### src/rtl/bcd_dec_pkg.sv
// Shared types and constants for the BCD one-hot decoder with hold/gap timing.
package bcd_dec_pkg;

    localparam logic [3:0]  BCD_MAX = 4'd9;
    localparam int unsigned DEC_W   = 10;
    localparam int unsigned CNT_W   = 8;

    typedef enum logic [1:0] {
        IDLE = 2'd0,
        HOLD = 2'd1,
        GAP  = 2'd2
    } state_e;

endpackage

### src/rtl/bcd_onehot.sv
// Combinational BCD to one-hot decimal mapping; illegal codes (10..15) give all-zero output.
module bcd_onehot
    import bcd_dec_pkg::*;
(
    input  logic [3:0]       bcd,
    output logic [DEC_W-1:0] dec,
    output logic             legal
);

    always_comb begin
        legal = (bcd <= BCD_MAX);
        dec   = legal ? (DEC_W'(1) << bcd) : '0;
    end

endmodule

### src/rtl/bcd_dec_hold.sv
// BCD decoder that holds each decoded digit for HOLD_CYCLES, then idles GAP_CYCLES.
// Optional macro BCD_DEC_ERR_STICKY_EN: err stays set from first illegal code until reset.
module bcd_dec_hold
    import bcd_dec_pkg::*;
#(
    parameter int unsigned HOLD_CYCLES = 4,
    parameter int unsigned GAP_CYCLES  = 1
) (
    input  logic             clk,
    input  logic             reset,
    input  logic [3:0]       bcd_in,
    input  logic             gs_in,
    output logic             ready,
    output logic [DEC_W-1:0] D,
    output logic             d_valid,
    output logic             err
);

    // Counter reloads with (cycles - 1) so it reaches zero on the last cycle of the phase.
    localparam logic [CNT_W-1:0] HOLD_LOAD = CNT_W'(HOLD_CYCLES - 1);
    localparam logic [CNT_W-1:0] GAP_LOAD  = (GAP_CYCLES == 0) ? '0 : CNT_W'(GAP_CYCLES - 1);

    state_e           state_q, state_d;
    logic [CNT_W-1:0] cnt_q, cnt_d;
    logic [DEC_W-1:0] d_q, d_d;
    logic             d_valid_q, d_valid_d;
    logic             err_q, err_d;
    logic             ready_q, ready_d;

    logic [DEC_W-1:0] dec;
    logic             legal;
    logic             xfer;

    bcd_onehot u_onehot (
        .bcd   (bcd_in),
        .dec   (dec),
        .legal (legal)
    );

    assign xfer = gs_in & ready_q;

    always_comb begin
        state_d   = state_q;
        cnt_d     = cnt_q;
        d_d       = d_q;
        d_valid_d = d_valid_q;
`ifdef BCD_DEC_ERR_STICKY_EN
        err_d     = err_q;
`else
        err_d     = 1'b0;
`endif
        unique case (state_q)
            IDLE: begin
                if (xfer) begin
                    if (legal) begin
                        state_d   = HOLD;
                        cnt_d     = HOLD_LOAD;
                        d_d       = dec;
                        d_valid_d = 1'b1;
                    end else begin
                        err_d = 1'b1;
                    end
                end
            end
            HOLD: begin
                if (cnt_q == '0) begin
                    d_d       = '0;
                    d_valid_d = 1'b0;
                    cnt_d     = GAP_LOAD;
                    state_d   = (GAP_CYCLES == 0) ? IDLE : GAP;
                end else begin
                    cnt_d = cnt_q - 1'b1;
                end
            end
            GAP: begin
                if (cnt_q == '0) begin
                    state_d = IDLE;
                end else begin
                    cnt_d = cnt_q - 1'b1;
                end
            end
            default: begin
                state_d   = IDLE;
                cnt_d     = '0;
                d_d       = '0;
                d_valid_d = 1'b0;
            end
        endcase
        // Registered so ready stays low for the first cycle after reset releases.
        ready_d = (state_d == IDLE);
    end

    always_ff @(posedge clk) begin
        if (reset) begin
            state_q   <= IDLE;
            cnt_q     <= '0;
            d_q       <= '0;
            d_valid_q <= 1'b0;
            err_q     <= 1'b0;
            ready_q   <= 1'b0;
        end else begin
            state_q   <= state_d;
            cnt_q     <= cnt_d;
            d_q       <= d_d;
            d_valid_q <= d_valid_d;
            err_q     <= err_d;
            ready_q   <= ready_d;
        end
    end

    assign D       = d_q;
    assign d_valid = d_valid_q;
    assign err     = err_q;
    assign ready   = ready_q;

endmodule

### config.mk
export PLATFORM = ihp-sg13g2
export DESIGN_NAME = bcd_dec_hold
export DESIGN_NICKNAME = d
export VERILOG_FILES = /design/src/rtl/bcd_dec_pkg.sv /design/src/rtl/bcd_onehot.sv /design/src/rtl/bcd_dec_hold.sv
export SDC_FILE = /design/constraint.sdc
export NUM_CORES = 1
export LEC_CHECK = 0
export ABC_AREA = 1
export BUFFER_PORTS_ARGS = -buffer_cell sg13g2_buf_2
export CAP_MARGIN = 0
export CORE_ASPECT_RATIO = 0.7
export CORE_MARGIN = 17
export CORE_UTILIZATION = 30
export DETAILED_ROUTE_END_ITERATION = 16
export GPL_ROUTABILITY_DRIVEN = 0
export PLACE_DENSITY = 0.54
export SLEW_MARGIN = 15
export SYNTH_ARGS = -nofsm -noshare
export SYNTH_HDL_FRONTEND = slang
export SYNTH_SLANG_ARGS = --single-unit
### constraint.sdc
create_clock -name clk -period 2.2 [get_ports clk]
set_input_delay 0.22 -clock clk [delete_from_list [all_inputs] [get_ports clk]]
set_output_delay 0.22 -clock clk [all_outputs]
set_load 0.1 [all_outputs]
* Word level (Yosys, flattened, before mapping) *
Index checks and enable logic that the tools add are counted.

word-level totals
  ROM bits = 0
  bits in writable memories = 0
  flip-flop bits (word level) = 23
  input port bits = 7
  bits in latches = 0
  output and inout port bits = 13
  word-level logic and storage cells = 44
  memories kept = 0

operators by class
  shift operators = 1
  multiplexer cells = 19
  $lt $le $gt $ge = 1
  bitwise gates (word level) = 4
  add/sub/neg operators = 1
  eq/ne operators = 6
  reduce and logical (&&, ||, !) cells = 6
  $mul = 0
  divide/modulo/power cells = 0

operators with widths
  cell                                                    count
  two-way mux 8 bit                                       4
  two-way mux 10 bit                                      3
  one-hot mux 10 bit (3 select lines)                     1
  one-hot mux 8 bit (3 select lines)                      1
  << shifter 1 x 4 -> 10 bit (first input constant)       1
  zero test 8 bit                                         1
  two-way mux 2 bit                                       4
  inequality test 2 bit (second input constant)           4
  subtractor 8 x 1 -> 8 bit (second input constant)       1
  one-hot mux 2 bit (3 select lines)                      1
  less-or-equal comparator 4 bit (second input constant)  1
  zero test 2 bit                                         2
  two-way mux 1 bit                                       4
  AND reduction 4 bit                                     1
  inverter 1 bit                                          3
  one-hot mux 1 bit (3 select lines)                      1
  AND reduction 3 bit                                     1
  OR reduction 3 bit                                      1
  equality test 2 x 1 -> 1 bit (second input constant)    1
  equality test 2 bit (second input constant)             1
  AND 1 bit                                               1

* Logic depth before layout (Yosys ltp) *
Gate-level depths: netlist of run 1.

  word-level depth = 5
  gate-level depth with buffers = 10
  depth with buffers taken out = 9

* Hierarchy *
Synthesis of run 1 repeated with hierarchy kept, for this count alone.

unflattened totals
  cells, all modules = 165
  area, all modules = 2300.7 sq um

modules (own cells, without submodules)
  module        sequential area each (sq um)  times used  cells each  area an instance (sq um)
  bcd_dec_hold  1126.7                        1           143         2113.8
  bcd_onehot    0.0                           1           22          186.9

* Worst setup path after synthesis of run 1 *
No wires, ideal clock.

  path type = reg-to-reg
  from = register ready_q, in the netlist ready
  to = register cnt_q[5]
  data arrival time = 1.159 ns
  period minus slack after synthesis = 1.288 ns
  slack = 0.912 ns
  cell stages (with the launch flop) = 7
  path buffers = 0
  library setup time = 0.130 ns
  cells stage by stage = dfrbpq_1 -> nand2_1 -> o21ai_1 -> nand2_1 -> inv_2 -> nand3_1 -> a21oi_1

on the way
  word-level cells in the longest chain between the ends = 3

RTL lines
  what                                    RTL line             source
  start: declaration                      bcd_dec_hold.sv:28   logic ready_q, ready_d;
  start signal: assignment                bcd_dec_hold.sv:107  ready_q <= ready_d;
  AND 1 bit                               bcd_dec_hold.sv:40   assign xfer = gs_in & ready_q;
  inequality test 2 bit (no source line)  n/a
  AND reduction 3 bit (no source line)    n/a
  end signal: assignment                  bcd_dec_hold.sv:103  cnt_q <= cnt_d;
  end: declaration                        bcd_dec_hold.sv:24   logic [CNT_W-1:0] cnt_q, cnt_d;

Every way passes these cells.
A chain may end at the register's enable or synchronous reset.

* Final worst setup path of run 1 *
  from = register cnt_q[0]
  to = register d_q[7], in the netlist D[7]

on the way
  word-level cells in the longest chain between the ends = 3

RTL lines
  what                                    RTL line             source
  zero test 8 bit                         bcd_dec_hold.sv:66   if (cnt_q == '0) begin
  inequality test 2 bit (no source line)  n/a
  AND reduction 4 bit (no source line)    n/a
  end signal: assignment                  bcd_dec_hold.sv:97   d_q <= '0;
  end signal: assignment                  bcd_dec_hold.sv:104  d_q <= d_d;
  end: declaration                        bcd_dec_hold.sv:25   logic [DEC_W-1:0] d_q, d_d;

Every way passes these cells.

==> results.py, run 1 <==
metrics = {
    "synth": {
        "synth.distinct_cells": 22,
        "synth_area_sq_um": 2260,
        "synth_top_area_cell": "dfrbpq_1",
        "synth_top_area_share": 0.499,
        "synthTopCellsByArea": "dfrbpq_1 50%, nor2_1 8.4%, nor3_2 8.0%, a21oi_1 4.8%, nand3_1 4.4%",
        "netlist_instances": 145,
        "synth_warnings": 1,
        "ys_seq_area_frac": 0.499,
        "avgSynthCellArea_sq_um": 15.6,
        "yosys_register_bits": 23,
    },
    "clock_network": {
        "cts.sinks": 23,
        "insertion_delay_ns": 0.19,
        "cts_setup_buffers": 0,
        "clk_pin_slew_ns": 0.04,
        "cts_tree": "built",
        "cts_buffers": 5,
        "cts_max_level": 2,
        "clockBufferDepth": 2,
        "cts_hold_buf": 0,
        "root_buffer": "buf_4",
        "post_cts_resized": 0,
    },
    "timing": {
        "finalSetupViolations": 0,
        "achievable-frequency_ghz": 0.645,
        "post-route-min-period_ns": 1.55,
        "post-route-period-util": 0.705,
        "drv_fanout": 0,
        "final_max_slew_viol_count": 0,
        "fin_skew_ns": 0.00215,
        "holdWs_ns": 0.192,
        "rsz0062_at_grt": "false",
        "relSlewSlack": 0.886,
        "setup_tns_ns": 0,
        "hold_violations": 0,
        "worst_pin_slew_ns": 0.285,
    },
    "routing": {
        "finalWirelength_um": 3770,
        "metal2_length_um": 2060,
        "wl_per_cell_um": 19.3,
        "vias_per_cell": 5.19,
        "num_vias": 1013,
        "dr_wl_metal4_um": 36,
        "wl_metal3_um": 1670,
        "dr.max_layer_used": "Metal4",
        "drc": 0,
        "final_antenna_net_count": 0,
        "dr.pass1.iters": 3,
        "drtIter0Drc": 34,
    },
    "floorplan": {
        "dieWidth_um": 138,
        "initial_core_util": 0.322,
        "core_area_sq_um": 7020,
        "die_area_sq_um": 14700,
        "tapcell.inserted": 0,
        "placementRows": 18,
        "ios": 20,
        "die_h_um": 107,
    },
    "worst_setup_path": {
        "endpoint_kind": "flip-flop",
        "crit_chain": "nor2_2, nand4_1, nor3_2, nand2_2, nand2_2, nand3_1, buf_1, nor2_1, nor3_2",
        "cpMaxStageDelayCell": "nand4_1",
        "setup.worst_path.class": "reg -> reg",
        "max_stage_delay_ns": 0.27,
        "critPathMaxFanout": 8,
        "cp.required_ns": 2.27,
        "cp-start-kind": "flip-flop",
        "critical_path_arrival_ns": 1.62,
    },
    "final_layout": {
        "multiInputGateArea_sq_um": 1010,
        "n_antenna_cell": 0,
        "regArea_sq_um": 1130,
        "design_area_sq_um": 2670,
        "layout-drive-gt1-share": 0.210,
        "layout_common_cells": "26 x nor2_1, 23 x dfrbpq_1, 23 x tiehi",
        "fill_cells": 479,
        "nNetsFinal": 203,
        "layout_commonest_cell": "nor2_1",
        "area_growth_pct": 18.3,
    },
    "placement": {
        "io_buffers": 19,
        "placed_cell_area_sq_um": 2590,
        "post-dp-hpwl_um": 3060,
    },
    "worst_hold_path": {
        "hold_class": "in -> reg",
    },
    "grt": {
        "grt_usage": 0.0389,
        "grt_antenna_before_repair": 0,
        "grt_start_max_net_pins": 9,
        "grt_pass1_wl_um": 6270,
        "overflow": 0,
        "grt_pass1_vias": 1109,
    },
    "run_status": {
        "status": "finished, final reports clean",
    },
    "flow_run": {
        "maxCapViolCount": 0,
    },
    "power": {
        "ir_drop_mv": 4.41,
        "power.density_nw_per_um2": 634,
        "p_leak_nw": 275,
        "power_mw": 1.69,
    },
}
[area by class of cell]
class / instances / area share
Clock inverter: 1 / 0.00204
Timing Repair Buffer: 26 / 0.0835
Tie cell: 23 / 0.0625
Multi-Input combinational cell: 105 / 0.378
Inverter: 12 / 0.0251
Clock buffer: 5 / 0.0272
Sequential cell: 23 / 0.422
[report_power, final]
| group | total, mW | internal (mW) | switching (mW) |
|---|---|---|---|
| registers | 0.753 | 0.714 | 0.0393 |
| logic | 0.768 | 0.200 | 0.568 |
| clock network | 0.172 | 0.0851 | 0.0866 |
[registers in the layout, indices dropped and copies added, names as in the netlist]
register / flops
D: 10
state_q: 2
cnt_q: 8
err: 1
d_valid: 1
ready: 1
[worst paths after layout]
check | endpoint | slack (ns) | depth (start not counted) | from
min reg2reg | cnt_q[2] | 0.31 | 2 | cnt_q[2]
min | ready | 0.19 | 2 | reset
max reg2reg | D[7] | 0.65 | 9 | cnt_q[0]
max | D[7] | 0.65 | 9 | cnt_q[0]
[synthesized netlist by cell type]
cell type,number
a21oi_1,12
buf_1,2
buf_2,1
buf_8,1
dfrbpq_1,23
inv_1,11
inv_2,1
nand2_1,13
nand2_2,3
nand2b_1,1
nand3_1,11
nand4_1,3
nor2_1,26
nor2_2,1
nor2b_1,3
nor2b_2,1
nor3_1,10
nor3_2,11
o21ai_1,4
tiehi,1
xnor2_1,5
xor2_1,1
[cells by family (layout without fill, tap and decap cells)]
family | count (synthesis) | after routing | share of synthesized area
AND/OR/NAND/NOR | 83 | 83 | 0.345
other | 1 | 23 | 0.00321
flip-flops | 23 | 23 | 0.499
AO/OA/AOI/OAI | 16 | 16 | 0.0643
XOR/XNOR | 6 | 6 | 0.0386
buffers and inverters | 16 | 44 | 0.0506
[per-layer routing]
| layer | vias up | track usage |
|---|---|---|
| Metal2 | 427 | 0.0978 |
| Metal4 | 0 | 0 |
| Metal1 | 576 | - |
| Metal5 | - | 0 |
| Metal3 | 10 | 0.0632 |
[worst max-delay path, delay by kind of cell, from the launching register on]
kind / cells / cell delay [ns]
buffers and inverters: 1 / 0.18
flip-flops: 1 / 0.21
AND/OR/NAND/NOR: 8 / 1.06
[metrics by stage]
step                utilization  cells  setup slack [ns]
CTS                       0.381    195             0.661
floorplan                     -    167             0.912
detailed placement        0.370    189             0.693
global route              0.381    195             0.476
global placement          0.370    189             0.768
finish                    0.381    195             0.648
Note: power is estimated with default switching activity, not from simulation.
==> inputs of run 2 (changes only) <==
==> constraint.sdc (replaced) <==
create_clock -name clk -period 1.5 [get_ports clk]
set_input_delay 0.15 -clock clk [delete_from_list [all_inputs] [get_ports clk]]
set_output_delay 0.15 -clock clk [all_outputs]
set_load 0.1 [all_outputs]
==> run 2 against run 1 <==
Against the previous run: sequential share of layout area is 0.59 points lower; wire length is 1.6% lower; first-iteration DRC count is 44% higher; clock skew is 0.00081 ns higher; core utilization is 0.54 points higher; register-to-register slack worse by 0.51 ns; critical path type unchanged; fmax is 14% higher; largest cell class unchanged; largest power group unchanged; clock power is 47% higher; total power is 49% higher; hold slack worse by 0.072 ns.
==> results.py, run 2 (synthesis results as in run 1) <==
metrics = {
    "final_layout": {
        "fill_cells": 472,
        "design_area_sq_um": 2710,
        "regArea_sq_um": 1130,
        "nNetsFinal": 207,
        "largest_reg_flops": 10,
        "layout_commonest_cell": "nor2_1",
        "area_growth_pct": 20.0,
        "multiInputGateArea_sq_um": 1010,
        "layout_common_cells": "26 x nor2_1, 23 x dfrbpq_1, 23 x tiehi",
        "utilization": 0.386,
        "n_antenna_cell": 0,
        "layout-drive-gt1-share": 0.216,
    },
    "worst_setup_path": {
        "r2r-end": "cnt_q[2]",
        "critPathMaxFanout": 6,
        "setup.worst_path.class": "reg -> reg",
        "r2r_start": "cnt_q[0]",
        "ff2ff_setup_slack_ns": 0.14,
        "cp.required_ns": 1.56,
        "critical_path_arrival_ns": 1.42,
        "cp-start-kind": "flip-flop",
        "endpoint_kind": "flip-flop",
        "reg2reg_depth": 9,
    },
    "clock_network": {
        "root_buffer": "buf_4",
        "insertion_delay_ns": 0.19,
        "cts_tree": "built",
        "cts_buffers": 5,
        "cts_max_level": 2,
        "cts.sinks": 23,
        "clockBufferDepth": 2,
        "cts_hold_buf": 0,
        "clk_pin_slew_ns": 0.04,
    },
    "timing": {
        "post-route-period-util": 0.905,
        "rsz0062_at_grt": "true",
        "fin_skew_ns": 0.00296,
        "worst_pin_slew_ns": 0.217,
        "achievable-frequency_ghz": 0.736,
        "drv_fanout": 0,
        "finalSetupViolations": 0,
        "relSlewSlack": 0.913,
        "post-route-min-period_ns": 1.36,
        "hold_violations": 0,
        "holdWs_ns": 0.119,
        "final_max_slew_viol_count": 0,
    },
    "worst_hold_path": {
        "hold_end": "D[2]",
        "worstHoldStart": "reset",
        "hold_class": "in -> reg",
        "holdPathStages": 2,
    },
    "flow_run": {
        "maxCapViolCount": 0,
    },
    "floorplan": {
        "initial_core_util": 0.322,
        "tapcell.inserted": 0,
        "die_area_sq_um": 14700,
        "dieWidth_um": 138,
        "die_h_um": 107,
        "placementRows": 18,
        "core_area_sq_um": 7020,
        "ios": 20,
    },
    "routing": {
        "vias_per_cell": 5.19,
        "num_vias": 1033,
        "drtIter0Drc": 49,
        "finalWirelength_um": 3710,
        "drc": 0,
        "wl_per_cell_um": 18.6,
        "final_antenna_net_count": 0,
        "dr.pass1.iters": 4,
    },
    "grt": {
        "grt_antenna_before_repair": 0,
        "grt_pass1_vias": 1041,
        "grt_pass1_wl_um": 5820,
        "overflow": 0,
        "grt_start_max_net_pins": 9,
        "grt_usage": 0.0361,
    },
    "run_status": {
        "status": "finished, final reports clean",
    },
    "placement": {
        "io_buffers": 19,
        "post-dp-hpwl_um": 2960,
        "placed_cell_area_sq_um": 2610,
    },
    "power": {
        "power_mw": 2.53,
        "power.density_nw_per_um2": 934,
        "p_leak_nw": 274,
        "ir_drop_mv": 5.36,
    },
}
## run 2: cell types whose count changed in the layout (fill, tap and decap cells not counted)
| cell | before | now |
|---|---|---|
| buf_1 | 7 | 9 |
| buf_4 | 5 | 6 |
| buf_2 | 19 | 20 |
## run 2: final cells by class
class | count | share of cell area
Clock buffer | 5 | 0.0268
Clock inverter | 1 | 0.00201
Inverter | 12 | 0.0248
Multi-Input combinational cell | 105 | 0.373
Sequential cell | 23 | 0.416
Tie cell | 23 | 0.0616
Timing Repair Buffer | 30 | 0.0964
## run 2: timing repair
action                     4_1_cts  5_1_grt
setup endpoints to repair        0        8
gates resized for setup          0        1
setup buffers                    0        3
## run 2: worst max-delay path, cell delays in order (launching register included)
cell and delay (ns):
dfrbpq_1 0.21, nor2_2 0.10, nand4_1 0.16, nor3_2 0.15
buf_1 0.12, nand3_1 0.07, nand2_1 0.12, buf_1 0.14
nand2_1 0.07, a21oi_1 0.09
## run 2: metrics by stage
stage / instances / TNS (ns) / worst slack [ns]
after floorplan: 167 / 0 / 0.212
after global placement: 190 / 0 / 0.200
after detailed placement: 190 / 0 / 0.116
after CTS: 196 / 0 / 0.0994
after global routing: 199 / -0.0255 / -0.0191
final: 199 / 0 / 0.142
## run 2: worst max-delay path by stage
stage | from | to | slack, ns
2_1_floorplan | ready | cnt_q[5] | 0.21
3_3_place_gp | cnt_q[0] | D[9] | 0.20
3_5_place_dp | cnt_q[0] | D[6] | 0.12
4_1_cts | cnt_q[0] | D[6] | 0.1
5_1_grt | cnt_q[0] | D[6] | -0.02
6_report | cnt_q[0] | cnt_q[2] | 0.14
## run 2: metal layers
metal   track usage  vias to the layer above  wire length (um)
Metal5            0                        -                 0
Metal4            0                        0                31
Metal2       0.0901                      438              1980
Metal1            -                      583                 -
Metal3       0.0592                       12              1700
## run 2: report_power, final
group          switching [mW]  internal, mW
logic                   0.841         0.332
registers              0.0579          1.05
clock network           0.128         0.125
==> inputs of run 3 (changes only) <==
--- a/config.mk
+++ b/config.mk
@@ -14,6 +14,7 @@
 export DETAILED_ROUTE_END_ITERATION = 16
 export GPL_ROUTABILITY_DRIVEN = 0
 export PLACE_DENSITY = 0.54
+export REMOVE_ABC_BUFFERS = 1
 export SLEW_MARGIN = 15
 export SYNTH_ARGS = -nofsm -noshare
 export SYNTH_HDL_FRONTEND = slang
==> run 3 against run 2 <==
Against the previous run: die area stayed put; core utilization is 0.31 points lower; sequential power hardly changed; setup slack better by 0.026 ns; critical endpoint is now D[5]; largest power group unchanged; highest routed layer unchanged.
==> results.py, run 3 (synthesis results as in run 1) <==
metrics = {
    "clock_network": {
        "clk_pin_slew_ns": 0.04,
        "cts_max_level": 2,
        "cts_setup_buffers": 0,
        "post_cts_resized": 0,
        "cts.sinks": 23,
        "clockBufferDepth": 2,
        "cts_tree": "built",
        "cts_hold_buf": 0,
        "insertion_delay_ns": 0.19,
        "cts_buffers": 5,
        "root_buffer": "buf_4",
    },
    "timing": {
        "setup_tns_ns": 0,
        "finalSetupViolations": 0,
        "worst_pin_slew_ns": 0.229,
        "achievable-frequency_ghz": 0.751,
        "post-route-min-period_ns": 1.33,
        "final_max_slew_viol_count": 0,
        "post-route-period-util": 0.888,
        "rsz0062_at_grt": "false",
        "drv_fanout": 0,
        "timing.final.ws_setup_ns": 0.168,
        "relSlewSlack": 0.909,
        "hold_violations": 0,
        "fin_skew_ns": 0.00388,
    },
    "placement": {
        "post-dp-hpwl_um": 2950,
        "preCtsSetupSlack_ns": 0.165,
        "placed_cell_area_sq_um": 2610,
        "place_inst": 190,
        "io_buffers": 19,
    },
    "routing": {
        "final_antenna_net_count": 0,
        "num_vias": 1034,
        "vias_per_cell": 5.28,
        "wl_per_cell_um": 18.4,
        "drtIter0Drc": 29,
        "finalWirelength_um": 3610,
        "dr.pass1.iters": 4,
        "drc": 0,
    },
    "run_status": {
        "status": "finished, final reports clean",
    },
    "final_layout": {
        "layout_commonest_cell": "nor2_1",
        "layout_common_cells": "26 x nor2_1, 23 x dfrbpq_1, 23 x tiehi",
        "layout-drive-gt1-share": 0.219,
        "area_growth_pct": 19.0,
        "multiInputGateArea_sq_um": 1010,
        "design_area_sq_um": 2690,
        "regArea_sq_um": 1130,
        "nNetsFinal": 204,
        "fill_cells": 469,
        "largest_reg_flops": 10,
        "n_antenna_cell": 0,
        "utilization": 0.383,
        "final_cells": 196,
    },
    "floorplan": {
        "core_area_sq_um": 7020,
        "placementRows": 18,
        "initial_core_util": 0.322,
        "ios": 20,
        "die_h_um": 107,
        "tapcell.inserted": 0,
        "dieWidth_um": 138,
        "die_area_sq_um": 14700,
    },
    "worst_setup_path": {
        "endpoint_kind": "flip-flop",
        "cp.required_ns": 1.57,
        "cp-start-kind": "flip-flop",
        "setup.worst_path.class": "reg -> reg",
        "critPathMaxFanout": 8,
        "critical_path_arrival_ns": 1.40,
    },
    "grt": {
        "grt_start_max_net_pins": 9,
        "grt_pass1_wl_um": 6080,
        "grt_most_used_layer": "Metal2",
        "grt_pass1_vias": 1143,
        "grt_usage": 0.0367,
        "grt_antenna_before_repair": 0,
        "globalRoutemetal4Util": 0,
        "grt_util_metal3": 0.0703,
        "global_route.usage.metal2": 0.0769,
        "overflow": 0,
    },
    "worst_hold_path": {
        "hold_class": "in -> reg",
    },
    "flow_run": {
        "maxCapViolCount": 0,
    },
    "power": {
        "p_leak_nw": 276,
        "ir_drop_mv": 7.01,
        "power.density_nw_per_um2": 931,
    },
}
[run 3: cell types whose count changed in the layout (fill, tap and decap cells not counted)]
cell and delta:
buf_1 -3
[run 3: power by group]
group,internal (mW),switching (mW)
combinational,0.315,0.832
clock,0.125,0.128
sequential,1.05,0.0574
[run 3: metal layers]
layer,up-vias,wire length [um]
Metal2,450,1680
Metal1,580,-
Metal3,4,1910
Metal4,0,17
Metal5,-,0
[run 3: layout make-up]
type / count / share of cell area
clock buffers: 5 / 0.0270
clock inverters: 1 / 0.00202
inverters: 12 / 0.0250
multi-input cells: 105 / 0.376
flip-flops and latches: 23 / 0.419
tie cells: 23 / 0.0621
repair buffers: 27 / 0.0891
[run 3: metrics by stage]
step           hold WS [ns]  power, mW
2_1_floorplan         0.203       1.99
3_3_place_gp          0.299       2.25
3_5_place_dp          0.301       2.27
4_1_cts              0.0972       2.53
5_1_grt               0.104       2.67
6_report              0.102       2.50
[run 3: final timing paths]
kind                  from       end  slack, ns  cells past startpoint
setup reg to reg  cnt_q[0]      D[5]       0.17                      9
setup / recovery  cnt_q[0]      D[5]       0.17                      9
hold / removal       reset  cnt_q[6]       0.10                      2
hold reg to reg   cnt_q[2]  cnt_q[2]       0.31                      2
[run 3: worst max-delay path, cell delays in order, from the launching register on]
cell and delay [ns]:
dfrbpq_1 0.21, nor2_2 0.10, nand4_1 0.17, nor3_2 0.15, nand2_2 0.11, nand2_2 0.05
nand3_1 0.13, buf_4 0.14, nor2_1 0.09, nor3_2 0.05
